This run uses the ASAP7 PDK with modified .lib files. The gates' delay, capacitance and power values were changed, so the results differ from those of the original ASAP7. The other PDK files (.lef, .gds, wire RC) are unchanged.

`src/rtl/rc4_pkg.sv`:
```
// rc4_pkg: shared FSM encoding, key-length limit and helpers
// for the rc4 two-channel session arbiter.
package rc4_pkg;

  localparam int KEY_MAX_DEF = 4;

  typedef enum logic [2:0] {
    S_IDLE,
    S_ARB,
    S_KEY,
    S_STREAM,
    S_FIN
  } state_t;

  function automatic logic [1:0] ch_onehot(input logic c);
    return c ? 2'b10 : 2'b01;
  endfunction

endpackage

```
`src/rtl/rc4_out_reg.sv`:
```
// rc4_out_reg: 1-entry valid/ready output register with flush.
// Ports: load/d_in/last_in/ch_in in, ready in, valid/data/last/ch out.
module rc4_out_reg (
  input  logic       clk,
  input  logic       rst_n,
  input  logic       load,
  input  logic       flush,
  input  logic [7:0] d_in,
  input  logic       last_in,
  input  logic       ch_in,
  input  logic       ready,
  output logic       valid,
  output logic [7:0] data,
  output logic       last,
  output logic       ch
);

  always_ff @(posedge clk or negedge rst_n) begin
    if (!rst_n) begin
      valid <= 1'b0;
      data  <= '0;
      last  <= 1'b0;
      ch    <= 1'b0;
    end else if (flush) begin
      valid <= 1'b0;
      last  <= 1'b0;
    end else if (load) begin
      valid <= 1'b1;
      data  <= d_in;
      last  <= last_in;
      ch    <= ch_in;
    end else if (ready) begin
      valid <= 1'b0;
    end
  end

endmodule

```
`src/rtl/rc4_arb_ctrl.sv`:
```
// rc4_arb_ctrl: round-robin 2-channel session arbiter driving an rc4
// core; req/key/len per channel in, gnt/done/err, din/dout, core_* out.
module rc4_arb_ctrl
  import rc4_pkg::*;
#(
  parameter int MSG_W   = 16,
  parameter int KEY_MAX = KEY_MAX_DEF
) (
  input  logic             clk,
  input  logic             rst_n,
  input  logic [1:0]       req,
  input  logic [31:0]      key0,
  input  logic [31:0]      key1,
  input  logic [7:0]       key_len0,
  input  logic [7:0]       key_len1,
  input  logic [MSG_W-1:0] msg_len0,
  input  logic [MSG_W-1:0] msg_len1,
  output logic [1:0]       gnt,
  output logic [1:0]       done,
  output logic [1:0]       err,
  input  logic             din_valid,
  output logic             din_ready,
  input  logic [7:0]       din,
  output logic             dout_valid,
  input  logic             dout_ready,
  output logic [7:0]       dout,
  output logic             dout_ch,
  output logic             dout_last,
  output logic             core_start,
  output logic [31:0]      core_key,
  output logic [7:0]       core_key_len,
  output logic             core_abort,
  input  logic             core_ks_valid,
  input  logic [7:0]       core_ks,
  output logic             core_ks_ready
);

  localparam logic [7:0] KMAX = 8'(KEY_MAX);

  state_t state, state_d;

  logic             ch_q;
  logic             prio_q;
  logic             win;
  logic [MSG_W-1:0] cnt_q;
  logic [MSG_W-1:0] len_q;
  logic [7:0]       win_klen;
  logic [MSG_W-1:0] win_mlen;
  logic             any_req;
  logic             key_bad;
  logic             len_zero;
  logic             req_g;
  logic             is_last;
  logic             xfer;
  logic             grant;
  logic             reject;
  logic             zero;
  logic             abort;
  logic             finish;

  // Ties go to prio_q, the channel not served last.
  always_comb begin
    unique case (req)
      2'b01:   win = 1'b0;
      2'b10:   win = 1'b1;
      default: win = prio_q;
    endcase
  end

  assign win_klen = win ? key_len1 : key_len0;
  assign win_mlen = win ? msg_len1 : msg_len0;
  assign any_req  = |req;
  assign key_bad  = (win_klen == 8'd0) || (win_klen > KMAX);
  assign len_zero = (win_mlen == '0);
  assign req_g    = req[ch_q];
  assign is_last  = (cnt_q == len_q - 1'b1);

  // Plaintext and keystream move together or not at all.
  assign xfer = (state == S_STREAM) && req_g && din_valid
              && core_ks_valid && (!dout_valid || dout_ready);

  assign din_ready     = xfer;
  assign core_ks_ready = xfer;

  always_ff @(posedge clk or negedge rst_n) begin
    if (!rst_n) state <= S_IDLE;
    else        state <= state_d;
  end

  always_comb begin
    state_d = state;
    grant   = 1'b0;
    reject  = 1'b0;
    zero    = 1'b0;
    abort   = 1'b0;
    finish  = 1'b0;
    unique case (state)
      S_IDLE: begin
        if (any_req && !(|done) && !(|err))
          state_d = S_ARB;
      end
      S_ARB: begin
        unique case (1'b1)
          !any_req: state_d = S_IDLE;
          any_req && key_bad: begin
            reject  = 1'b1;
            state_d = S_IDLE;
          end
          any_req && !key_bad && len_zero: begin
            zero    = 1'b1;
            state_d = S_IDLE;
          end
          any_req && !key_bad && !len_zero: begin
            grant   = 1'b1;
            state_d = S_KEY;
          end
          default: state_d = S_IDLE;
        endcase
      end
      S_KEY: begin
        if (!req_g) begin
          abort   = 1'b1;
          state_d = S_IDLE;
        end else if (core_ks_valid) begin
          state_d = S_STREAM;
        end
      end
      S_STREAM: begin
        if (!req_g) begin
          abort   = 1'b1;
          state_d = S_IDLE;
        end else if (xfer && is_last) begin
          state_d = S_FIN;
        end
      end
      S_FIN: begin
        // Only the last byte can be resident here.
        if (!dout_valid || dout_ready) begin
          finish  = 1'b1;
          state_d = S_IDLE;
        end
      end
      default: state_d = S_IDLE;
    endcase
  end

  always_ff @(posedge clk or negedge rst_n) begin
    if (!rst_n) begin
      gnt          <= '0;
      done         <= '0;
      err          <= '0;
      core_start   <= 1'b0;
      core_abort   <= 1'b0;
      core_key     <= '0;
      core_key_len <= '0;
      ch_q         <= 1'b0;
      prio_q       <= 1'b0;
      cnt_q        <= '0;
      len_q        <= '0;
    end else begin
      done       <= '0;
      err        <= '0;
      core_start <= 1'b0;
      core_abort <= 1'b0;
      if (reject) begin
        err    <= ch_onehot(win);
        prio_q <= ~win;
      end
      if (zero) begin
        done   <= ch_onehot(win);
        prio_q <= ~win;
      end
      if (grant) begin
        gnt          <= ch_onehot(win);
        ch_q         <= win;
        prio_q       <= ~win;
        core_start   <= 1'b1;
        core_key     <= win ? key1 : key0;
        core_key_len <= win_klen;
        cnt_q        <= '0;
        len_q        <= win_mlen;
      end
      if (xfer) cnt_q <= cnt_q + 1'b1;
      if (abort) begin
        core_abort <= 1'b1;
        gnt        <= '0;
      end
      if (finish) begin
        done <= ch_onehot(ch_q);
        gnt  <= '0;
      end
    end
  end

  rc4_out_reg u_out (
    .clk     (clk),
    .rst_n   (rst_n),
    .load    (xfer),
    .flush   (abort),
    .d_in    (din ^ core_ks),
    .last_in (is_last),
    .ch_in   (ch_q),
    .ready   (dout_ready),
    .valid   (dout_valid),
    .data    (dout),
    .last    (dout_last),
    .ch      (dout_ch)
  );

endmodule
```
`config.mk`:
```
export PLATFORM = asap7
export DESIGN_NAME = rc4_arb_ctrl
export DESIGN_NICKNAME = d
export VERILOG_FILES = /design/src/rtl/rc4_pkg.sv /design/src/rtl/rc4_out_reg.sv /design/src/rtl/rc4_arb_ctrl.sv
export SDC_FILE = /design/constraint.sdc
export NUM_CORES = 1
export LEC_CHECK = 0
export BUFFER_PORTS_ARGS = -buffer_cell BUFx2_ASAP7_75t_R
export CAP_MARGIN = 40
export CELL_PAD_IN_SITES_DETAIL_PLACEMENT = 1
export CELL_PAD_IN_SITES_GLOBAL_PLACEMENT = 1
export CORE_ASPECT_RATIO = 1.5
export CORE_MARGIN = 2
export CORE_UTILIZATION = 45
export CORNER = TC
export CTS_CLUSTER_SIZE = 40
export DETAILED_ROUTE_END_ITERATION = 12
export GPL_ROUTABILITY_DRIVEN = 1
export PLACE_DENSITY_LB_ADDON = 0.1
export SLEW_MARGIN = 10
export SYNTH_ARGS = -nofsm -noshare
export SYNTH_HDL_FRONTEND = slang
export SYNTH_SLANG_ARGS = --single-unit
export TC_NLDM_LIB_FILES = /design/modified/asap7sc7p5t_AO_RVT_TT_nldm_211120.lib /design/modified/asap7sc7p5t_INVBUF_RVT_TT_nldm_220122.lib /design/modified/asap7sc7p5t_OA_RVT_TT_nldm_211120.lib /design/modified/asap7sc7p5t_SIMPLE_RVT_TT_nldm_211120.lib /design/modified/asap7sc7p5t_SEQ_RVT_TT_nldm_220123.lib
```
`constraint.sdc`:
```
# times in ps, capacitances in fF
create_clock -name clk -period 580 [get_ports clk]
set_clock_uncertainty 15 [all_clocks]
set_input_delay 116 -clock clk [delete_from_list [all_inputs] [get_ports clk]]
set_output_delay 116 -clock clk [all_outputs]
set_load 1 [all_outputs]
```
`asap7_excerpts/config.mk`:
```
# From asap7/config.mk (excerpt)
# The design's config.mk overrides what is set with ?=.
export DONT_USE_CELLS          = *x1p*_ASAP7* *xp*_ASAP7*
export DONT_USE_CELLS          += SDF* ICG*
export IO_PLACER_H             ?= M4
export IO_PLACER_V             ?= M5
export MIN_ROUTING_LAYER       ?= M2
export MIN_CLK_ROUTING_LAYER   ?= M4
export MAX_ROUTING_LAYER       ?= M7
```
`asap7_excerpts/tech.lef`:
```
# From asap7/lef/asap7_tech_1x_201209.lef (excerpt)
LAYER M2
  TYPE ROUTING ;
  DIRECTION HORIZONTAL ;
  WIDTH 0.018 ;
  PITCH 0.045 0.036 ;
END M2
LAYER M3
  TYPE ROUTING ;
  DIRECTION VERTICAL ;
  PITCH 0.036 ;
  WIDTH 0.018 ;
END M3
LAYER M4
  TYPE ROUTING ;
  DIRECTION HORIZONTAL ;
  PITCH 0.048 ;
  WIDTH 0.024 ;
END M4
LAYER M5
  TYPE ROUTING ;
  DIRECTION VERTICAL ;
  PITCH 0.048 ;
  WIDTH 0.024 ;
END M5
LAYER M6
  TYPE ROUTING ;
  DIRECTION HORIZONTAL ;
  PITCH 0.064 ;
  WIDTH 0.032 ;
END M6
LAYER M7
  TYPE ROUTING ;
  DIRECTION VERTICAL ;
  PITCH 0.064 ;
  WIDTH 0.032 ;
  TYPE ROUTING ;
  DIRECTION VERTICAL ;
END M7
# From asap7/lef/asap7sc7p5t_28_R_1x_220121a.lef (excerpt)
SITE asap7sc7p5t
  CLASS CORE ;
  SIZE 0.054 BY 0.270 ;
END asap7sc7p5t
```
`asap7_excerpts/setRC.tcl`:
```
# From asap7/setRC.tcl (excerpt)
# kohm/um and fF/um, for estimates until the routed wires are extracted.
set_layer_rc -layer M2 -resistance 4.62311E-02 -capacitance 1.84542E-01
set_layer_rc -layer M3 -resistance 3.63251E-02 -capacitance 1.53955E-01
set_layer_rc -layer M4 -resistance 2.03083E-02 -capacitance 1.89434E-01
set_layer_rc -layer M5 -resistance 1.93005E-02 -capacitance 1.71593E-01
set_layer_rc -layer M6 -resistance 1.18619E-02 -capacitance 1.76146E-01
set_layer_rc -layer M7 -resistance 1.25311E-02 -capacitance 1.47030E-01
set_wire_rc -signal -resistance 3.23151E-02 -capacitance 1.73323E-01
set_wire_rc -clock -resistance 5.13971E-02 -capacitance 1.44549E-01
```
`asap7_excerpts/modified/cells.lib`:
```
/* Modified .lib (not the original ASAP7 values) */
/* Excerpt of the modified library that the flow read. It holds, for a selection of cell families,
   the type with the most total area after synthesis of the first run. It also covers part of the
   worst setup path after layout of the first run. Delay tables are given for some arcs of that
   path, cut to the rows and columns near its slews and loads. Where several tables fit an arc's
   edges, the slowest sets its delay; tables that set no delay on this path are left out. Further
   tables are examples, with their first few index points only. Units and nominal conditions, the
   same in each file, are given once. Other cells, attributes and tables are omitted. */
/* /design/modified/asap7sc7p5t_AO_RVT_TT_nldm_211120.lib (modified) */
library (asap7sc7p5t_AO_RVT_TT_nldm_211120) {
  delay_model : table_lookup;
  capacitive_load_unit (1,ff);
  leakage_power_unit : "1pW";
  time_unit : "1ps";
  voltage_unit : "1V";
  nom_voltage : 0.7;
  lu_table_template (delay_template_7x7_x1) {
    variable_1 : input_net_transition;
    variable_2 : total_output_net_capacitance;
  }
  power_lut_template (power_template_7x7_x1) {
    variable_1 : input_transition_time;
    variable_2 : total_output_net_capacitance;
  }
  cell (AO21x1_ASAP7_75t_R) {
    area : 0.08748;
    leakage_power () {
      value : 98.2797;
    }
    pin (Y) {
      direction : output;
      function : "(A1 * A2) + (B)";
      max_capacitance : 46.08;
      timing () {
        related_pin : "A1";
        timing_sense : positive_unate;
        timing_type : combinational;
        cell_rise (delay_template_7x7_x1) {
          index_1 ("5, 10, 20");
          index_2 ("0.72, 1.44, 2.88");
          values ( \
            "14.6408, 17.5144, 22.7361", \
            "15.6136, 18.4858, 23.7027", \
            "17.4006, 20.2759, 25.5034" \
          );
        }
      }
      internal_power () {
        related_pin : "B";
        when : "(!A1 * !A2)";
        rise_power (power_template_7x7_x1) {
          index_1 ("5, 10");
          index_2 ("0.72, 1.44, 2.88");
          values ( \
            "0.0798469, 0.0830495, 0.0856715", \
            "0.0765605, 0.0795822, 0.0823006" \
          );
        }
      }
    }
    pin (A1) {
      direction : input;
      capacitance : 0.561585;
    }
    pin (A2) {
      direction : input;
      capacitance : 0.57572;
    }
    pin (B) {
      direction : input;
      capacitance : 0.576444;
    }
  }
}
/* /design/modified/asap7sc7p5t_INVBUF_RVT_TT_nldm_220122.lib (modified) */
library (asap7sc7p5t_INVBUF_RVT_TT_nldm_211120) {
  lu_table_template (delay_template_7x7_x1) {
    variable_1 : input_net_transition;
    variable_2 : total_output_net_capacitance;
  }
  cell (BUFx2_ASAP7_75t_R) {
    area : 0.0729;
    leakage_power () {
      value : 151.433;
    }
    pin (Y) {
      direction : output;
      function : "A";
      max_capacitance : 92.16;
      timing () {
        related_pin : "A";
        timing_sense : positive_unate;
        timing_type : combinational;
        cell_rise (delay_template_7x7_x1) {
          index_1 ("5, 10");
          index_2 ("1.44, 2.88");
          values ( \
            "14.0541, 16.8057", \
            "15.5293, 18.2231" \
          );
        }
      }
    }
    pin (A) {
      direction : input;
      capacitance : 0.577021;
    }
  }
  cell (INVx1_ASAP7_75t_R) {
    area : 0.04374;
    leakage_power () {
      value : 67.5296;
    }
    pin (Y) {
      direction : output;
      function : "!A";
      max_capacitance : 46.08;
      timing () {
        related_pin : "A";
        timing_sense : negative_unate;
        timing_type : combinational;
        cell_rise (delay_template_7x7_x1) {
          index_1 ("5, 10");
          index_2 ("0.72, 1.44");
          values ( \
            "4.14429, 5.90475", \
            "5.21962, 6.96954" \
          );
        }
      }
    }
    pin (A) {
      direction : input;
      capacitance : 0.644725;
    }
  }
}
/* /design/modified/asap7sc7p5t_OA_RVT_TT_nldm_211120.lib (modified) */
library (asap7sc7p5t_OA_RVT_TT_nldm_211120) {
  lu_table_template (delay_template_7x7_x1) {
    variable_1 : input_net_transition;
    variable_2 : total_output_net_capacitance;
  }
  power_lut_template (power_template_7x7_x1) {
    variable_1 : input_transition_time;
    variable_2 : total_output_net_capacitance;
  }
  cell (OA21x2_ASAP7_75t_R) {
    area : 0.10206;
    leakage_power () {
      value : 236.503;
    }
    pin (Y) {
      direction : output;
      function : "(A1 * B) + (A2 * B)";
      max_capacitance : 92.16;
      internal_power () {
        related_pin : "B";
        when : "(!A1 * A2)";
        rise_power (power_template_7x7_x1) {
          index_1 ("5, 10, 20");
          index_2 ("1.44, 2.88");
          values ( \
            "0.0943976, 0.0989593", \
            "0.0923852, 0.0968094", \
            "0.0901109, 0.0921591" \
          );
        }
      }
    }
    pin (A1) {
      direction : input;
      capacitance : 0.565778;
    }
    pin (A2) {
      direction : input;
      capacitance : 0.596589;
    }
    pin (B) {
      direction : input;
      capacitance : 0.584107;
    }
  }
  cell (OAI21x1_ASAP7_75t_R) {
    area : 0.11664;
    pin (Y) {
      direction : output;
      function : "(!A1 * !A2) + (!B)";
      max_capacitance : 46.08;
      timing () {
        related_pin : "B";
        timing_sense : negative_unate;
        timing_type : combinational;
        when : "(!A1 * A2)";
        cell_rise (delay_template_7x7_x1) {
          index_1 ("10, 20");
          index_2 ("0.72, 1.44, 2.88");
          values ( \
            "5.77792, 7.01128, 9.22731", \
            "7.6459, 9.33014, 12.0751" \
          );
        }
      }
    }
    pin (A1) {
      direction : input;
      capacitance : 1.13465;
    }
    pin (A2) {
      direction : input;
      capacitance : 0.971547;
    }
    pin (B) {
      direction : input;
      capacitance : 1.2757;
    }
  }
}
/* /design/modified/asap7sc7p5t_SIMPLE_RVT_TT_nldm_211120.lib (modified) */
library (asap7sc7p5t_SIMPLE_RVT_TT_nldm_211120) {
  lu_table_template (delay_template_7x7_x1) {
    variable_1 : input_net_transition;
    variable_2 : total_output_net_capacitance;
  }
  cell (AND2x2_ASAP7_75t_R) {
    area : 0.08748;
    leakage_power () {
      value : 206.705;
    }
    pin (Y) {
      direction : output;
      function : "(A * B)";
      max_capacitance : 92.16;
      timing () {
        related_pin : "A";
        timing_sense : positive_unate;
        timing_type : combinational;
        cell_rise (delay_template_7x7_x1) {
          index_1 ("5, 10, 20");
          index_2 ("1.44, 2.88");
          values ( \
            "18.0519, 21.3806", \
            "19.1771, 22.4958", \
            "21.3217, 24.6347" \
          );
        }
      }
    }
    pin (A) {
      direction : input;
      capacitance : 0.541325;
    }
    pin (B) {
      direction : input;
      capacitance : 0.589481;
    }
  }
  cell (MAJx2_ASAP7_75t_R) {
    area : 0.13122;
    leakage_power () {
      value : 216.305;
    }
    pin (Y) {
      direction : output;
      function : "(A * B) + (A * C) + (B * C)";
      max_capacitance : 92.16;
      timing () {
        related_pin : "A";
        timing_sense : positive_unate;
        timing_type : combinational;
        cell_rise (delay_template_7x7_x1) {
          index_1 ("5, 10");
          index_2 ("1.44, 2.88");
          values ( \
            "16.5729, 19.5138", \
            "17.7011, 20.6361" \
          );
        }
      }
    }
    pin (A) {
      direction : input;
      capacitance : 0.65738;
    }
    pin (B) {
      direction : input;
      capacitance : 1.24048;
    }
    pin (C) {
      direction : input;
      capacitance : 1.05491;
    }
  }
  cell (NAND2x1_ASAP7_75t_R) {
    area : 0.08748;
    leakage_power () {
      value : 106.746;
    }
    pin (Y) {
      direction : output;
      function : "(!A) + (!B)";
      max_capacitance : 46.08;
      timing () {
        related_pin : "A";
        timing_sense : negative_unate;
        timing_type : combinational;
        cell_rise (delay_template_7x7_x1) {
          index_1 ("5, 10, 20");
          index_2 ("0.72, 1.44, 2.88");
          values ( \
            "7.78283, 10.006, 14.3421", \
            "9.06937, 11.3655, 15.6871", \
            "11.813, 14.0659, 18.4411" \
          );
        }
      }
    }
    pin (A) {
      direction : input;
      capacitance : 1.18822;
    }
    pin (B) {
      direction : input;
      capacitance : 1.1884;
    }
  }
  cell (NOR2x1_ASAP7_75t_R) {
    area : 0.08748;
    leakage_power () {
      value : 95.1928;
    }
    pin (Y) {
      direction : output;
      function : "(!A * !B)";
      max_capacitance : 46.08;
      timing () {
        related_pin : "A";
        timing_sense : negative_unate;
        timing_type : combinational;
        cell_rise (delay_template_7x7_x1) {
          index_1 ("5, 10");
          index_2 ("0.72, 1.44");
          values ( \
            "5.31779, 6.92535", \
            "6.17932, 7.79957" \
          );
        }
      }
    }
    pin (A) {
      direction : input;
      capacitance : 0.851156;
    }
    pin (B) {
      direction : input;
      capacitance : 0.864603;
    }
  }
  cell (OR3x1_ASAP7_75t_R) {
    area : 0.08748;
    leakage_power () {
      value : 143.24;
    }
    pin (Y) {
      direction : output;
      function : "(A) + (B) + (C)";
      max_capacitance : 46.08;
      timing () {
        related_pin : "C";
        timing_sense : positive_unate;
        timing_type : combinational;
        cell_fall (delay_template_7x7_x1) {
          index_1 ("10, 20, 40");
          index_2 ("0.72, 1.44, 2.88, 5.76, 11.52");
          values ( \
            "30.5277, 34.3043, 40.5521, 51.3277, 71.4196", \
            "32.7206, 36.492, 42.7139, 53.5247, 73.6166", \
            "36.5929, 40.4015, 46.6664, 57.4468, 77.5802" \
          );
        }
      }
    }
    pin (A) {
      direction : input;
      capacitance : 0.727556;
    }
    pin (B) {
      direction : input;
      capacitance : 0.680266;
    }
    pin (C) {
      direction : input;
      capacitance : 0.680618;
    }
  }
  cell (OR4x1_ASAP7_75t_R) {
    area : 0.10206;
    pin (Y) {
      direction : output;
      function : "(A) + (B) + (C) + (D)";
      max_capacitance : 46.08;
      timing () {
        related_pin : "A";
        timing_sense : positive_unate;
        timing_type : combinational;
        cell_fall (delay_template_7x7_x1) {
          index_1 ("20, 40");
          index_2 ("2.88, 5.76");
          values ( \
            "47.8146, 59.4129", \
            "53.7494, 65.3568" \
          );
        }
      }
    }
    pin (A) {
      direction : input;
      capacitance : 0.733295;
    }
    pin (B) {
      direction : input;
      capacitance : 0.678782;
    }
    pin (C) {
      direction : input;
      capacitance : 0.673766;
    }
    pin (D) {
      direction : input;
      capacitance : 0.697695;
    }
  }
  cell (OR5x1_ASAP7_75t_R) {
    area : 0.11664;
    pin (Y) {
      direction : output;
      function : "(A) + (B) + (C) + (D) + (E)";
      max_capacitance : 46.08;
      timing () {
        related_pin : "E";
        timing_sense : positive_unate;
        timing_type : combinational;
        cell_fall (delay_template_7x7_x1) {
          index_1 ("20, 40, 80");
          index_2 ("2.88, 5.76, 11.52");
          values ( \
            "63.2318, 75.6841, 97.242", \
            "66.6275, 79.0782, 100.628", \
            "71.9119, 84.4771, 106.115" \
          );
        }
      }
    }
    pin (A) {
      direction : input;
      capacitance : 0.635493;
    }
    pin (B) {
      direction : input;
      capacitance : 0.57769;
    }
    pin (C) {
      direction : input;
      capacitance : 0.575647;
    }
    pin (D) {
      direction : input;
      capacitance : 0.576422;
    }
    pin (E) {
      direction : input;
      capacitance : 0.622311;
    }
  }
  cell (TIEHIx1_ASAP7_75t_R) {
    area : 0.04374;
    leakage_power () {
      value : 1.56953;
    }
    pin (H) {
      direction : output;
      function : "1";
    }
  }
  cell (XNOR2x2_ASAP7_75t_R) {
    area : 0.16038;
    leakage_power () {
      value : 383.19;
    }
    pin (Y) {
      direction : output;
      function : "(A * B) + (!A * !B)";
      max_capacitance : 92.16;
      timing () {
        related_pin : "A";
        timing_sense : positive_unate;
        timing_type : combinational;
        when : "B";
        cell_rise (delay_template_7x7_x1) {
          index_1 ("5, 10, 20");
          index_2 ("1.44, 2.88");
          values ( \
            "22.1207, 25.8538", \
            "23.287, 27.0197", \
            "25.5579, 29.2783" \
          );
        }
      }
    }
    pin (A) {
      direction : input;
      capacitance : 0.933749;
    }
    pin (B) {
      direction : input;
      capacitance : 0.902734;
    }
  }
}
/* /design/modified/asap7sc7p5t_SEQ_RVT_TT_nldm_220123.lib (modified) */
library (asap7sc7p5t_SEQ_RVT_TT_nldm_220123) {
  lu_table_template (delay_template_7x7) {
    variable_1 : input_net_transition;
    variable_2 : total_output_net_capacitance;
  }
  power_lut_template (passive_power_template_7x1) {
    variable_1 : input_transition_time;
  }
  cell (DFFASRHQNx1_ASAP7_75t_R) {
    area : 0.37908;
    leakage_power () {
      value : 334.724;
    }
    pin (QN) {
      direction : output;
      function : "IQN";
      max_capacitance : 46.08;
      timing () {
        related_pin : "CLK";
        timing_sense : non_unate;
        timing_type : rising_edge;
        cell_fall (delay_template_7x7) {
          index_1 ("10, 20, 40");
          index_2 ("2.88, 5.76");
          values ( \
            "46.8829, 56.0147", \
            "49.1682, 58.3016", \
            "53.0223, 62.1584" \
          );
        }
      }
    }
    pin (CLK) {
      direction : input;
      capacitance : 0.439754;
      internal_power () {
        when : "(!D * !RESETN * !SETN * !QN)";
        rise_power (passive_power_template_7x1) {
          index_1 ("5, 10, 20");
          values ( \
            "0.168219, 0.166388, 0.163314" \
          );
        }
      }
    }
    pin (D) {
      direction : input;
      capacitance : 0.533595;
    }
    pin (RESETN) {
      direction : input;
      capacitance : 0.7028;
    }
    pin (SETN) {
      direction : input;
      capacitance : 1.02548;
    }
    ff (IQN,IQNN) {
      clear : "!SETN";
      clocked_on : "CLK";
      next_state : "!D";
      preset : "!RESETN";
    }
  }
}
```
# results with the modified .lib
== Word level (Yosys, flattened, before mapping) ==
Cells that the tools add are included.

* Register bits after elaboration: 96
* Input bits: 135
* Output and inout port bits: 61

* Add/subtract/negate cells: 2
* Magnitude comparators: 2
* Equal/unequal tests: 11
* Multiplexer cells: 44
* Bitwise operators: 3
* Reduce and logical (&&, ||, !) cells: 32

{| class="wikitable"
|+ Operators by type and width
! cell !! number
|-
| two-way mux 16 bit || 3
|-
| two-way mux 32 bit || 1
|-
| two-way mux 1 bit || 22
|-
| two-way mux 2 bit || 9
|-
| two-way mux 3 bit || 6
|-
| adder 16 x 1 -> 16 bit, second input constant || 1
|-
| equality test 16 bit || 1
|-
| zero test 16 bit || 1
|-
| subtractor 16 x 1 -> 16 bit, second input constant || 1
|-
| one-hot mux 3 bit (5 select lines) || 1
|-
| logical AND 1 bit || 11
|-
| nonzero test 3 bit || 3
|-
| greater-than comparator 8 x 3 -> 1 bit, second input constant || 1
|-
| zero test 8 bit || 1
|-
| two-way mux 8 bit || 1
|-
| OR reduction 2 bit || 4
|-
| bitwise XOR 8 bit || 1
|-
| equality test 3 x 2 -> 1 bit, second input constant || 2
|-
| zero test 1 bit || 5
|-
| inequality test 2 bit, second input constant || 2
|-
| AND reduction 4 bit || 1
|-
| nonzero test 2 bit || 2
|-
| equality test 3 x 1 -> 1 bit, second input constant || 1
|-
| equality test 3 bit, second input constant || 1
|-
| 10 further kinds || 12
|}

== Depth between registers and ports, before layout ==
Gate-level depths: netlist of the first run.

* Depth after elaboration: 13
* Gate-level depth with buffers: 9
* Gate-level depth less buffers: 9

== Cells and area by module ==
Synthesis of the first run repeated with hierarchy kept, for this count alone.

* Cells, all modules: 654
* Area, all modules: 86.430 um^2

{| class="wikitable"
|+ Modules (own cells, without submodules)
! module !! instances !! cells an instance !! area an instance (um^2)
|-
| rc4_arb_ctrl || 1 || 604 || 79.024
|-
| rc4_out_reg || 1 || 50 || 7.407
|}

== Least setup slack after synthesis of the first run ==
No wires, ideal clock.

* Path kind: flip-flop to flip-flop
* Start: register cnt_q[3]
* End: register cnt_q[15]
* Setup time: 14.7 ps
* Arrival time: 367.4 ps
* Required time: 550.3 ps
* Path slack: 182.9 ps
* Stages on the path, launching flop included: 8
* Path buffers: 0
* Clock period less this slack: 397.1 ps
* Path through: DFFASRHQNx1 OR4x1 OR5x1 OR4x1 OR3x1 OR3x1 OR3x1 OAI21x1

* Cells in the longest elaborated chain, start to end: 2

{| class="wikitable"
|+ RTL lines
! element !! RTL line !! source
|-
| start: declaration || rc4_arb_ctrl.sv:45 || <nowiki>logic [MSG_W-1:0] cnt_q;</nowiki>
|-
| start signal: assignment || rc4_arb_ctrl.sv:183 || <nowiki>if (xfer) cnt_q <= cnt_q + 1'b1;</nowiki>
|-
| adder 16 x 1 -> 16 bit || rc4_arb_ctrl.sv:183 ||
|-
| two-way mux 16 bit || rc4_arb_ctrl.sv:183 ||
|}

Every way passes these cells.
A chain may end at the register's enable or synchronous reset.

== Worst setup path after layout of the first run ==
* Start: register cnt_q[0]
* End: register cnt_q[15]

The elaborated chain is that of the path after synthesis.

== Cells and area after synthesis of the first run, for the excerpt's cell types ==
{| class="wikitable"
|+ Instances and area
! cell type !! number !! total area (um^2)
|-
| DFFASRHQNx1 || 96 || 36.392
|-
| AO21x1 || 115 || 10.060
|-
| OA21x2 || 81 || 8.267
|-
| AND2x2 || 72 || 6.299
|-
| INVx1 || 91 || 3.980
|-
| BUFx2 || 37 || 2.697
|-
| XNOR2x2 || 15 || 2.406
|-
| NAND2x1 || 27 || 2.362
|-
| OR3x1 || 18 || 1.575
|-
| OR4x1 || 13 || 1.327
|-
| OAI21x1 || 11 || 1.283
|-
| NOR2x1 || 8 || 0.700
|-
| MAJx2 || 2 || 0.262
|-
| OR5x1 || 1 || 0.117
|-
| TIEHIx1 || 1 || 0.044
|-
| types not in the excerpt (15) || 85 || 9.769
|-
| all cells || 673 || 87.538
|}

== Slew, load and delay along the final worst setup path of the first run ==
With extracted wires. A load is pins plus wire; the timer also models wire resistance, so a delay can differ from the table's value at that load.

* Path kind: flip-flop to flip-flop
* Clock arrival at the launching flip-flop: 56.6 ps

{| class="wikitable"
|+ Arc by arc
! cell type !! pins !! edge in and out !! input wire delay (ps) !! input slew (ps) !! load capacitance (fF) !! cell delay (ps) !! output arrival (ps)
|-
| DFFASRHQNx1 || CLK to QN || rise to fall || 0.0 || 27.5 || 5.69 || 59.0 || 115.7
|-
| OR4x1 || A to Y || fall to fall || 0.5 || 39.4 || 5.43 || 63.6 || 179.8
|-
| OR5x1 || E to Y || fall to fall || 0.4 || 49.8 || 5.19 || 77.4 || 257.7
|-
| OR4x1 || D to Y || fall to fall || 0.8 || 52.0 || 3.70 || 60.9 || 319.4
|-
| OR3x1 || C to Y || fall to fall || 0.2 || 37.8 || 3.98 || 50.1 || 369.8
|-
| OR3x1 || C to Y || fall to fall || 0.4 || 37.2 || 2.38 || 43.7 || 413.9
|-
| OR3x1 || C to Y || fall to fall || 0.4 || 26.2 || 1.31 || 37.0 || 451.2
|-
| OAI21x1 || B to Y || fall to rise || 0.1 || 17.3 || 0.65 || 7.0 || 458.3
|}

* Arrival time: 458.4 ps
* Required time: 607.5 ps
* Path slack: 149.1 ps

# results with the modified .lib
==> results of run 1 <==
==> worst max-delay path, delay by kind of cell, from the launching register on <==
family | cells | cell delay, ps
AO/OA/AOI/OAI | 1 | 7
AND/OR/NAND/NOR | 6 | 333
flip-flops | 1 | 59
==> routing by layer <==
| metal | GRT usage | part of all wire | vias to the layer above |
|---|---|---|---|
| M1 | - | - | 2701 |
| M5 | 0.0417 | 0.076 | 2 |
| M7 | 0 | 0 | - |
| M6 | 0 | 0 | 0 |
| M4 | 0.0657 | 0.14 | 110 |
| M2 | 0.149 | 0.29 | 3720 |
| M3 | 0.191 | 0.49 | 400 |
==> stage by stage <==
step | utilization | setup WS, ps | instances | hold WS, ps | total power [mW]
after detailed placement | 0.572 | 127 | 1060 | 27.3 | 0.547
after floorplan | - | 183 | 768 | 25.4 | 0.466
after global placement | 0.570 | 134 | 1059 | 27.3 | 0.536
after global routing | 0.585 | 139 | 1076 | 28.6 | 0.691
final | 0.585 | 149 | 1076 | 26.6 | 0.658
after CTS | 0.585 | 149 | 1076 | 26.9 | 0.663
==> where the power goes <==
part           internal, mW  total, mW  leakage [nW]  switching [mW]
sequential            0.157      0.219          18.1          0.0618
combinational         0.155      0.323          80.8           0.169
clock                0.0424      0.116          3.93          0.0736
==> placed cells by master (no fill, tap or decap), types with 2 or more instances in the layout <==
cell type,count
OA211x2_ASAP7_75t_R,8
DFFASRHQNx1_ASAP7_75t_R,96
BUFx2_ASAP7_75t_R,195
NAND3x1_ASAP7_75t_R,2
AND2x2_ASAP7_75t_R,72
OAI21x1_ASAP7_75t_R,11
INVx5_ASAP7_75t_R,2
XOR2x2_ASAP7_75t_R,12
XNOR2x2_ASAP7_75t_R,15
AND4x1_ASAP7_75t_R,12
AND3x1_ASAP7_75t_R,15
AO32x1_ASAP7_75t_R,3
AO21x1_ASAP7_75t_R,115
NAND2x1_ASAP7_75t_R,27
OA21x2_ASAP7_75t_R,81
AND5x1_ASAP7_75t_R,4
OR4x1_ASAP7_75t_R,13
AOI21x1_ASAP7_75t_R,6
OR3x1_ASAP7_75t_R,18
BUFx4_ASAP7_75t_R,9
MAJx2_ASAP7_75t_R,2
NOR3x1_ASAP7_75t_R,3
INVx1_ASAP7_75t_R,91
BUFx3_ASAP7_75t_R,8
OR2x2_ASAP7_75t_R,15
NOR2x1_ASAP7_75t_R,8
BUFx24_ASAP7_75t_R,2
TIEHIx1_ASAP7_75t_R,96
==> cells by family (layout without fill, tap and decap cells) <==
family          Yosys count  count (layout)  synth area share
other cells               1              96          0.000500
fa+ha+maj                 2               2           0.00300
flops                    96              96             0.416
xor+xnor                 27              27            0.0495
simple gates            190             190             0.200
buf+inv                 128             312            0.0763
compound gates          229             229             0.255
==> flip-flops by register name (all words and copies together) (netlist names), 2 cells and up <==
register	flops
core_key	32
cnt_q	16
len_q	16
core_key_len	8
u_out.data	8
state	3
done	2
err	2
gnt	2
==> how the worst max path moves through the flow <==
stage	cells after the start	slack (ps)	end	from
floorplan	7	183	cnt_q[15]	cnt_q[3]
global placement	8	134	core_key_len[6]	req[0]
detailed placement	8	127	core_key_len[6]	req[0]
CTS	7	149	cnt_q[15]	cnt_q[1]
global route	7	139	cnt_q[15]	cnt_q[0]
finish	7	149	cnt_q[15]	cnt_q[0]
==> layout make-up <==
type | count | area (um2)
Tap cell | 124 | 3.62
Sequential cell | 96 | 36.4
Fill cell | 1518 | 78.5
Clock inverter | 4 | 0.467
Inverter | 91 | 3.98
Timing Repair Buffer | 205 | 15.4
Multi-Input combinational cell | 448 | 44.4
Clock buffer | 12 | 2.00
Tie cell | 96 | 4.20
==> run_results.csv, run 1 <==
group,metric,value,unit
status,run_status,"completed",
layout,nNetsFinal,1082,
route,detail_route.wirelength.m2,712,um
pwr,leakage,103,nW
grt,grt_max_degree,51,
timing,unrepaired_setup_endpoints_after_global_routing,"false",
timing,setup_violators_final,0,
route,vias,6933,
layout,area_growth,26.2,%
die,floorplan.die_area,324,um2
grt,global_route_wire_length_before_repair,3.73,mm
hold_path,whs_endpoint,"cnt_q[15]",
critical_path,worst_r2r_path_depth,7,
timing,timing.fmax,2320,MHz
route,drt_wl_total,2.43,mm
hold_path,hold_path_startpoint,"cnt_q[15]",
route,drt_iter0_drc,126,
cts,clkSinkCount,96,
cts,tritoncts,"built",
timing,timing.final.max_slew_violations,0,
placement,post_detailed_placement_half_perimeter_wirelength,2.01,mm
synth,synthTopCellsByArea,"DFFASRHQNx1_ASAP7_75t_R 42%, AO21x1_ASAP7_75t_R 11%, OA21x2_ASAP7_75t_R 9.4%, AND2x2_ASAP7_75t_R 7.2%, INVx1_ASAP7_75t_R 4.5%",
cts,clock_tree.buffer_depth,2,
route,route.detailed.wl_per_inst,2.26,um
die,die_width,15.4,um
synth,syn_avg_cell_area,0.130,um2
layout,antennaDiodeCount,0,
placement,gpl.final_weighted_congestion,0.599,
timing,final-hold-violation-count,0,
critical_path,worst-endpoint-required,607,ps
critical_path,critPathArrivalTime,458,ps
die,coreArea,189,um2
critical_path,critPathMaxFanout,7,
hold_path,worstHoldPathCells,1,
die,row_count,62,
synth,ys_seq_elements,96,
synth,post_synth_num_cell_types,30,
synth,ys_dominant_reg_cell,"DFFASRHQNx1_ASAP7_75t_R",
layout,layout-drive-gt1-share,0.449,
cts,post_cts.resized_instances,0,
synth,synth_largest_type_area_fraction,0.416,
die,height_of_the_die,21.1,um
route,ant_nets,0,
synth,synth_commonest_cells,"115 x AO21x1_ASAP7_75t_R, 96 x DFFASRHQNx1_ASAP7_75t_R, 91 x INVx1_ASAP7_75t_R, 81 x OA21x2_ASAP7_75t_R, 72 x AND2x2_ASAP7_75t_R",
die,io_pins,196,
critical_path,worstSetupStartpointType,"flop",
die,floorplan.initialDensity,0.463,
cts,cts_setup_buffers,0,
pwr,p_per_area,5960,mW/mm2
synth,syn_area,87.5,um2
critical_path,worstReg2RegStart,"cnt_q[0]",
hold_path,timing.hold.worst.class,"reg -> reg",
cts,worst_setup_hold_path_clk_slew,27,ps
route,routed_wire_length_on_m4,347,um
timing,layout_worst_path_cycle_share,0.743,
cts,tritoncts.num_buffers,9,
timing,setup-tns-final,0,ps
critical_path,critical_path.reg2reg.endpoint,"cnt_q[15]",
cts,clk-insertion-delay-late,57,ps
critical_path,reg2reg_setup_slack,149,ps
critical_path,crit_type,"reg -> reg",
synth,synth-seq-area-share,0.416,
placement,io_buffer_count,195,
synth,netlist.top_cell.by_area,"DFFASRHQNx1_ASAP7_75t_R",
critical_path,critPathSlowestCell,"OR5x1_ASAP7_75t_R",
route,post-route-drc-count,0,
grt,via_count_of_the_first_global_routing_pass,7106,
cts,total_of_hold_buffers_inserted_after_clock_tree_synthesis,0,
placement,detailed_place.area,108,um2
route,drt-pass1-iter-count,4,
synth,synth_async_sr_flop_share,1.00,
critical_path,timing.critical_path.cells,"OR4x1 -> OR5x1 -> OR4x1 -> OR3x1 -> OR3x1 -> OR3x1 -> OAI21x1",
timing,layout_min_cycle_time,431,ps
grt,gr_util_all_layers,0.0913,
layout,design_area,110,um2
critical_path,crit_path_frequent_cell,"OR3x1_ASAP7_75t_R",
cts,clk_tree_root_cell,"BUFx4_ASAP7_75t_R",
grt,overflow,0,
critical_path,max_stage_delay,77,ps
synth,synth-warning-count,1,
critical_path,end_kind,"flop",
route,average_via_count_per_standard_cell,6.44,
synth,synth.most_common_cell,"AO21x1_ASAP7_75t_R",
run,max_cap_violations,0,
synth,postSynthCellCount,673,
route,detailroute.wirelength.m3,1.19,mm
pwr,peakVddDrop,2670,uV
cts,cts-htree-levels,3,
timing,worst_slew_margin_rel,0.547,
timing,timing_worst_slew_pin_value,145,ps
No activity file was read; power rests on OpenSTA's default activity.
==> inputs of run 2 (changes only) <==
- ABC_AREA: unset -> 1
- CORE_UTILIZATION: 45 -> 42
- clock period: 580 -> 425 ps (I/O delays scaled with it)
# results with the modified .lib
==> run_results.csv, run 2 <==
group,metric,value,unit
grt,overflow,0,
synth,synth_async_sr_flop_share,1.00,
route,drt_wl_total,2.33,mm
synth,ys_seq_elements,96,
layout,largestRegisters,"core_key x32, cnt_q x16, len_q x16",
timing,setup-tns-final,0,ps
synth,synth-warning-count,1,
cts,total_of_hold_buffers_inserted_after_clock_tree_synthesis,0,
critical_path,crit_type,"in -> reg",
cts,clk-insertion-delay-late,56,ps
pwr,cell_internal_pwr,0.534,mW
critical_path,end_kind,"flop",
synth,ys_dominant_reg_cell,"DFFASRHQNx1_ASAP7_75t_R",
layout,layout-drive-gt1-share,0.299,
run,max_cap_violations,0,
cts,clk_tree_root_cell,"BUFx4_ASAP7_75t_R",
layout,final_common_cell,"NOR2x1_ASAP7_75t_R",
grt,via_count_of_the_first_global_routing_pass,7201,
die,coreArea,228,um2
cts,worst_setup_hold_path_clk_slew,23,ps
timing,final-hold-violation-count,0,
cts,tritoncts,"built",
critical_path,timing.critical_path.max_delay_family,"simple AND/OR/NAND/NOR gates",
pwr,share_clk_of_total_power,0.121,
critical_path,critPathMaxFanout,57,
synth,syn_avg_cell_area,0.121,um2
synth,synth.most_common_cell,"NOR2x1_ASAP7_75t_R",
die,floorplan.die_area,376,um2
cts,clkSinkCount,96,
timing,timing.fmax,2980,MHz
synth,synth-seq-area-share,0.369,
critical_path,crit_path_frequent_cell,"NOR2x1_ASAP7_75t_R",
cts,cts-htree-levels,3,
timing,timing_worst_slew_pin_value,187,ps
status,run_status,"completed",
grt,global_route_wire_length_before_repair,3.66,mm
pwr,power_switching,0.492,mW
pwr,leakage,100,nW
timing,layout_worst_path_cycle_share,0.790,
placement,gpl.final_weighted_congestion,0.561,
synth,syn_area,98.6,um2
hold_path,timing.hold.worst.class,"reg -> reg",
synth,synth_largest_type_area_fraction,0.369,
synth,postSynthCellCount,815,
pwr,peakVddDrop,2140,uV
critical_path,critPathSlowestCell,"BUFx3_ASAP7_75t_R",
route,average_via_count_per_standard_cell,5.76,
timing,layout_min_cycle_time,336,ps
critical_path,path_buf_inv,5,
timing,timing.final.max_slew_violations,0,
route,vias,7111,
grt,gr_util_all_layers,0.0773,
timing,unrepaired_setup_endpoints_after_global_routing,"false",
critical_path,critPathArrivalTime,363,ps
cts,tritoncts.num_buffers,9,
layout,antennaDiodeCount,0,
timing,setup_violators_final,0,
placement,post_detailed_placement_half_perimeter_wirelength,1.93,mm
route,ant_nets,0,
route,drt_iter0_drc,148,
cts,post_cts.resized_instances,0,
die,row_count,68,
layout,commonest_non_fill_non_tap_cells_in_the_layout,"252 x NOR2x1_ASAP7_75t_R, 195 x BUFx2_ASAP7_75t_R, 156 x INVx1_ASAP7_75t_R",
critical_path,worstSetupStartpointType,"input port",
placement,io_buffer_count,195,
timing,hold-worst-slack,20.9,ps
cts,clock_tree.buffer_depth,2,
die,floorplan.initialDensity,0.432,
synth,netlist.top_cell.by_area,"DFFASRHQNx1_ASAP7_75t_R",
synth,post_synth_num_cell_types,25,
die,die_width,16.5,um
die,height_of_the_die,22.8,um
critical_path,worst-endpoint-required,453,ps
route,drt-pass1-iter-count,4,
die,io_pins,196,
pwr,p_per_area,8500,mW/mm2
grt,grt_max_degree,97,
layout,nNetsFinal,1230,
route,route.detailed.wl_per_inst,1.89,um
pwr,power_frac_comb,0.535,
placement,detailed_place.area,119,um2
layout,nFillCells,1795,
route,post-route-drc-count,0,
critical_path,max_stage_delay,36,ps
layout,largest_register_ffs,32,
layout,area_growth,22.5,%
cts,cts_setup_buffers,0,
pwr,pwr-share-seq,0.344,
synth,synthTopCellsByArea,"DFFASRHQNx1_ASAP7_75t_R 37%, NOR2x1_ASAP7_75t_R 22%, NOR3x1_ASAP7_75t_R 7.2%, INVx1_ASAP7_75t_R 6.9%, AO21x1_ASAP7_75t_R 5.1%",
timing,worst_slew_margin_rel,0.414,
layout,regMostFlops,"core_key",
pwr,power_switching_share,0.479,
layout,design_area,121,um2
synth,synth_commonest_cells,"252 x NOR2x1_ASAP7_75t_R, 156 x INVx1_ASAP7_75t_R, 96 x DFFASRHQNx1_ASAP7_75t_R, 57 x AO21x1_ASAP7_75t_R, 44 x NOR3x1_ASAP7_75t_R",
critical_path,timing.critical_path.cells,"BUFx2 -> INVx2 -> AOI21x1 -> NOR2x1 -> BUFx6f -> NOR2x1 -> NOR2x1 -> NOR2x1 -> INVx1 -> NOR2x1 -> NAND2x1 -> NOR2x1 -> NOR2x2 -> BUFx3 -> AND2x2 -> NOR2x1 -> NOR2x1",
## run 2: changes by cell type after synthesis, moves of 18 or more
cell / before / now
OA21x2_ASAP7_75t_R: 81 / 10
OR3x1_ASAP7_75t_R: 18 / 0
AO21x2_ASAP7_75t_R: 0 / 40
AND2x2_ASAP7_75t_R: 72 / 39
BUFx2_ASAP7_75t_R: 37 / 15
INVx1_ASAP7_75t_R: 91 / 156
NOR2x1_ASAP7_75t_R: 8 / 252
NOR3x1_ASAP7_75t_R: 3 / 44
AO21x1_ASAP7_75t_R: 115 / 57
## run 2: final timing paths
| check | from | endpoint | slack, ps | cells after the start |
|---|---|---|---|---|
| setup / recovery | req[1] | gnt[1] | 89 | 17 |
| hold / removal | core_key_len[5] | core_key_len[5] | 21 | 1 |
| setup reg to reg | prio_q | gnt[1] | 92 | 15 |
| hold reg to reg | core_key_len[5] | core_key_len[5] | 21 | 1 |
| max in group asynchronous | rst_n | core_key[23] | 302 | 2 |
| min in group asynchronous | rst_n | u_out.data[4] | 30 | 2 |
## run 2: power groups by stage
| stage | combinational (mW) | sequential [mW] | clock (mW) |
|---|---|---|---|
| final | 0.549 | 0.353 | 0.124 |
| after global routing | 0.591 | 0.363 | 0.135 |
| after CTS | 0.559 | 0.355 | 0.129 |
| after detailed placement | 0.557 | 0.358 | 0 |
| after global placement | 0.553 | 0.358 | 0 |
| after floorplan | 0.445 | 0.342 | 0 |
## run 2: cell type report
cell class / count / area [um2] / area share
Clock inverter: 4 / 0.335 / 0.00278
Timing Repair Buffer: 206 / 15.4 / 0.128
Tie cell: 96 / 4.20 / 0.0348
Sequential cell: 96 / 36.4 / 0.301
Multi-Input combinational cell: 527 / 52.2 / 0.432
Clock buffer: 11 / 1.27 / 0.0105
Inverter: 159 / 7.00 / 0.0580
Tap cell: 136 / 3.97 / 0.0329
## run 2: kinds of logic after synthesis
logic type                synth area share
and+or+nand+nor                      0.367
other                             0.000444
xor gates and xnor gates            0.0244
DFF                                  0.369
AOI/OAI and AO/OA                    0.138
buffers and inverters                0.101
## run 2: layer usage
metal / wire length [um] / vias up / GRT usage
M3: 1070 / 353 / 0.152
M1: - / 2913 / -
M4: 331 / 109 / 0.0587
M5: 137 / 0 / 0.0318
M7: 0 / - / 0
M6: 0 / 0 / 0
M2: 788 / 3736 / 0.139
## run 2: stage by stage
stage | setup slack [ps] | power, mW | util | cells
2_1_floorplan | 97.0 | 0.787 | - | 910
3_3_place_gp | 52.1 | 0.911 | 0.522 | 1220
3_5_place_dp | 46.1 | 0.916 | 0.522 | 1220
4_1_cts | 92.6 | 1.04 | 0.529 | 1235
5_1_grt | 79.3 | 1.09 | 0.529 | 1235
6_report | 89.3 | 1.03 | 0.529 | 1235
==> inputs of run 3 (changes only) <==
- CORE_UTILIZATION: 42 -> 38
- clock period: 425 -> 295 ps (I/O delays scaled with it)
# results with the modified .lib
==> run_results.csv, run 3 (synthesized netlist as in run 2, its figures left out) <==
group,metric,value,unit
status,run_status,"completed",
pwr,cell_internal_pwr,0.803,mW
critical_path,timing.critical_path.cells,"INVx2 -> NOR2x1 -> INVx1 -> NOR2x1 -> INVx1 -> NOR2x1 -> NAND2x1 -> INVx3 -> BUFx2",
timing,timing.fmax,3580,MHz
route,average_via_count_per_standard_cell,5.66,
critical_path,crit_path_frequent_cell,"NOR2x1_ASAP7_75t_R",
die,row_count,72,
layout,regMostFlops,"core_key",
die,height_of_the_die,23.7,um
layout,commonest_non_fill_non_tap_cells_in_the_layout,"252 x NOR2x1_ASAP7_75t_R, 199 x BUFx2_ASAP7_75t_R, 154 x INVx1_ASAP7_75t_R",
route,drt-pass1-iter-count,4,
grt,global_route_wire_length_before_repair,3.79,mm
route,ant_nets,0,
critical_path,crit_type,"reg -> out",
die,die_width,17.2,um
run,max_cap_violations,0,
pwr,design_power_total,1.52,mW
cts,clkSinkCount,96,
cts,clock_tree.buffer_depth,2,
route,vias,7192,
hold_path,timing.hold.worst.class,"in -> async",
route,drt_wl_total,2.38,mm
timing,final-hold-violation-count,0,
pwr,leakage,107,nW
cts,clk_tree_root_cell,"BUFx4_ASAP7_75t_R",
timing,setup_violators_final,0,
grt,via_count_of_the_first_global_routing_pass,7391,
critical_path,critPathArrivalTime,205,ps
layout,design_area,124,um2
timing,unrepaired_setup_endpoints_after_global_routing,"false",
layout,nNetsFinal,1257,
cts,cts-htree-levels,3,
route,route.detailed.wl_per_inst,1.87,um
route,drt_iter0_drc,151,
pwr,p_per_area,12300,mW/mm2
die,floorplan.initialDensity,0.388,
layout,antennaDiodeCount,0,
grt,overflow,0,
placement,placement.setup.worst_slack,-3.81,ps
timing,layout_worst_path_cycle_share,0.947,
pwr,power_switching,0.719,mW
placement,gpl.final_weighted_congestion,0.548,
die,io_pins,196,
route,post-route-drc-count,0,
critical_path,max_stage_delay,52,ps
die,coreArea,254,um2
critical_path,worstSetupStartpointType,"flop",
cts,tritoncts.num_buffers,9,
timing,worst_slew_margin_rel,0.731,
pwr,peakVddDrop,2270,uV
pwr,share_clk_of_total_power,0.132,
critical_path,critPathSlowestCell,"DFFASRHQNx1_ASAP7_75t_R",
grt,gr_util_all_layers,0.0730,
timing,timing.final.max_slew_violations,0,
critical_path,end_kind,"primary output",
layout,largest_register_ffs,32,
layout,final_core_area_utilization,0.489,
layout,layout-drive-gt1-share,0.318,
placement,detailed_place.area,122,um2
placement,io_buffer_count,195,
layout,area_growth,26.0,%
layout,largestRegisters,"core_key x32, cnt_q x16, len_q x16",
placement,post_detailed_placement_half_perimeter_wirelength,2.02,mm
pwr,power_frac_comb,0.533,
pwr,power_switching_share,0.472,
grt,grt_max_degree,48,
layout,final_common_cell,"NOR2x1_ASAP7_75t_R",
die,floorplan.die_area,407,um2
timing,setup_ws,15.7,ps
cts,tritoncts,"built",
cts,clk-insertion-delay-late,56,ps
critical_path,worst-endpoint-required,221,ps
critical_path,critPathMaxFanout,11,
timing,timing_worst_slew_pin_value,86.1,ps
pwr,pwr-share-seq,0.335,
timing,layout_min_cycle_time,279,ps
cts,worst_setup_hold_path_clk_slew,23,ps
==> run 3: what timing repair did <==
action / CTS / global route
pin swaps: 0 / 1
endpoints found under the hold margin: 7 / 0
resized for setup: 1 / 2
hold buffers: 3 / 0
setup buffers: 0 / 0
setup endpoints to repair: 2 / 2
==> run 3: worst paths after layout <==
check,startpoint,to,slack (ps),depth (start not counted)
max in group asynchronous,rst_n,core_key[12],191,4
worst max-delay path,state[2],din_ready,16,9
worst max register to register,prio_q,len_q[3],24,14
min in group clk,core_ks_valid,state[2],12,4
worst min-delay path,rst_n,u_out.data[5],12,3
worst min register to register,core_key_len[6],core_key_len[6],22,1
==> run 3: area by class of cell <==
cell class,instances,area [um2]
clock buffer,13,1.81
clock inverter,2,0.190
fill,1941,130
inverter,159,7.04
multi-input combinational,527,52.2
sequential,96,36.4
tap,144,4.20
tie,96,4.20
timing repair buffer,233,18.3
==> run 3: stage by stage <==
step                cells  hold WS [ps]  setup TNS, ps
finish               1270          11.6              0
CTS                  1270          7.09              0
global route         1270          5.69              0
floorplan             910          20.0              0
global placement     1252          21.6          -3.03
detailed placement   1252          21.5          -28.7
==> run 3: critical path: cells and delay by family (launching register included) <==
family / cells / cell delay (ps)
DFF: 1 / 52
buffers and inverters: 5 / 57
and+or+nand+nor: 4 / 37
==> run 3: power groups by stage <==
stage                     Clock (mW)  Combinational (mW)  Sequential (mW)
final                          0.201               0.812            0.510
after floorplan                    0               0.641            0.492
after detailed placement           0               0.827            0.518
after global routing           0.220               0.878            0.525
after CTS                      0.208               0.830            0.513
after global placement             0               0.818            0.518
==> run 3: per-layer routing <==
layer	share of wire	GRT usage	wire length, um
M7	0	0	0
M6	0	0	0
M5	0.050	0.0265	120
M4	0.15	0.0614	348
M3	0.47	0.145	1110
M2	0.34	0.127	797
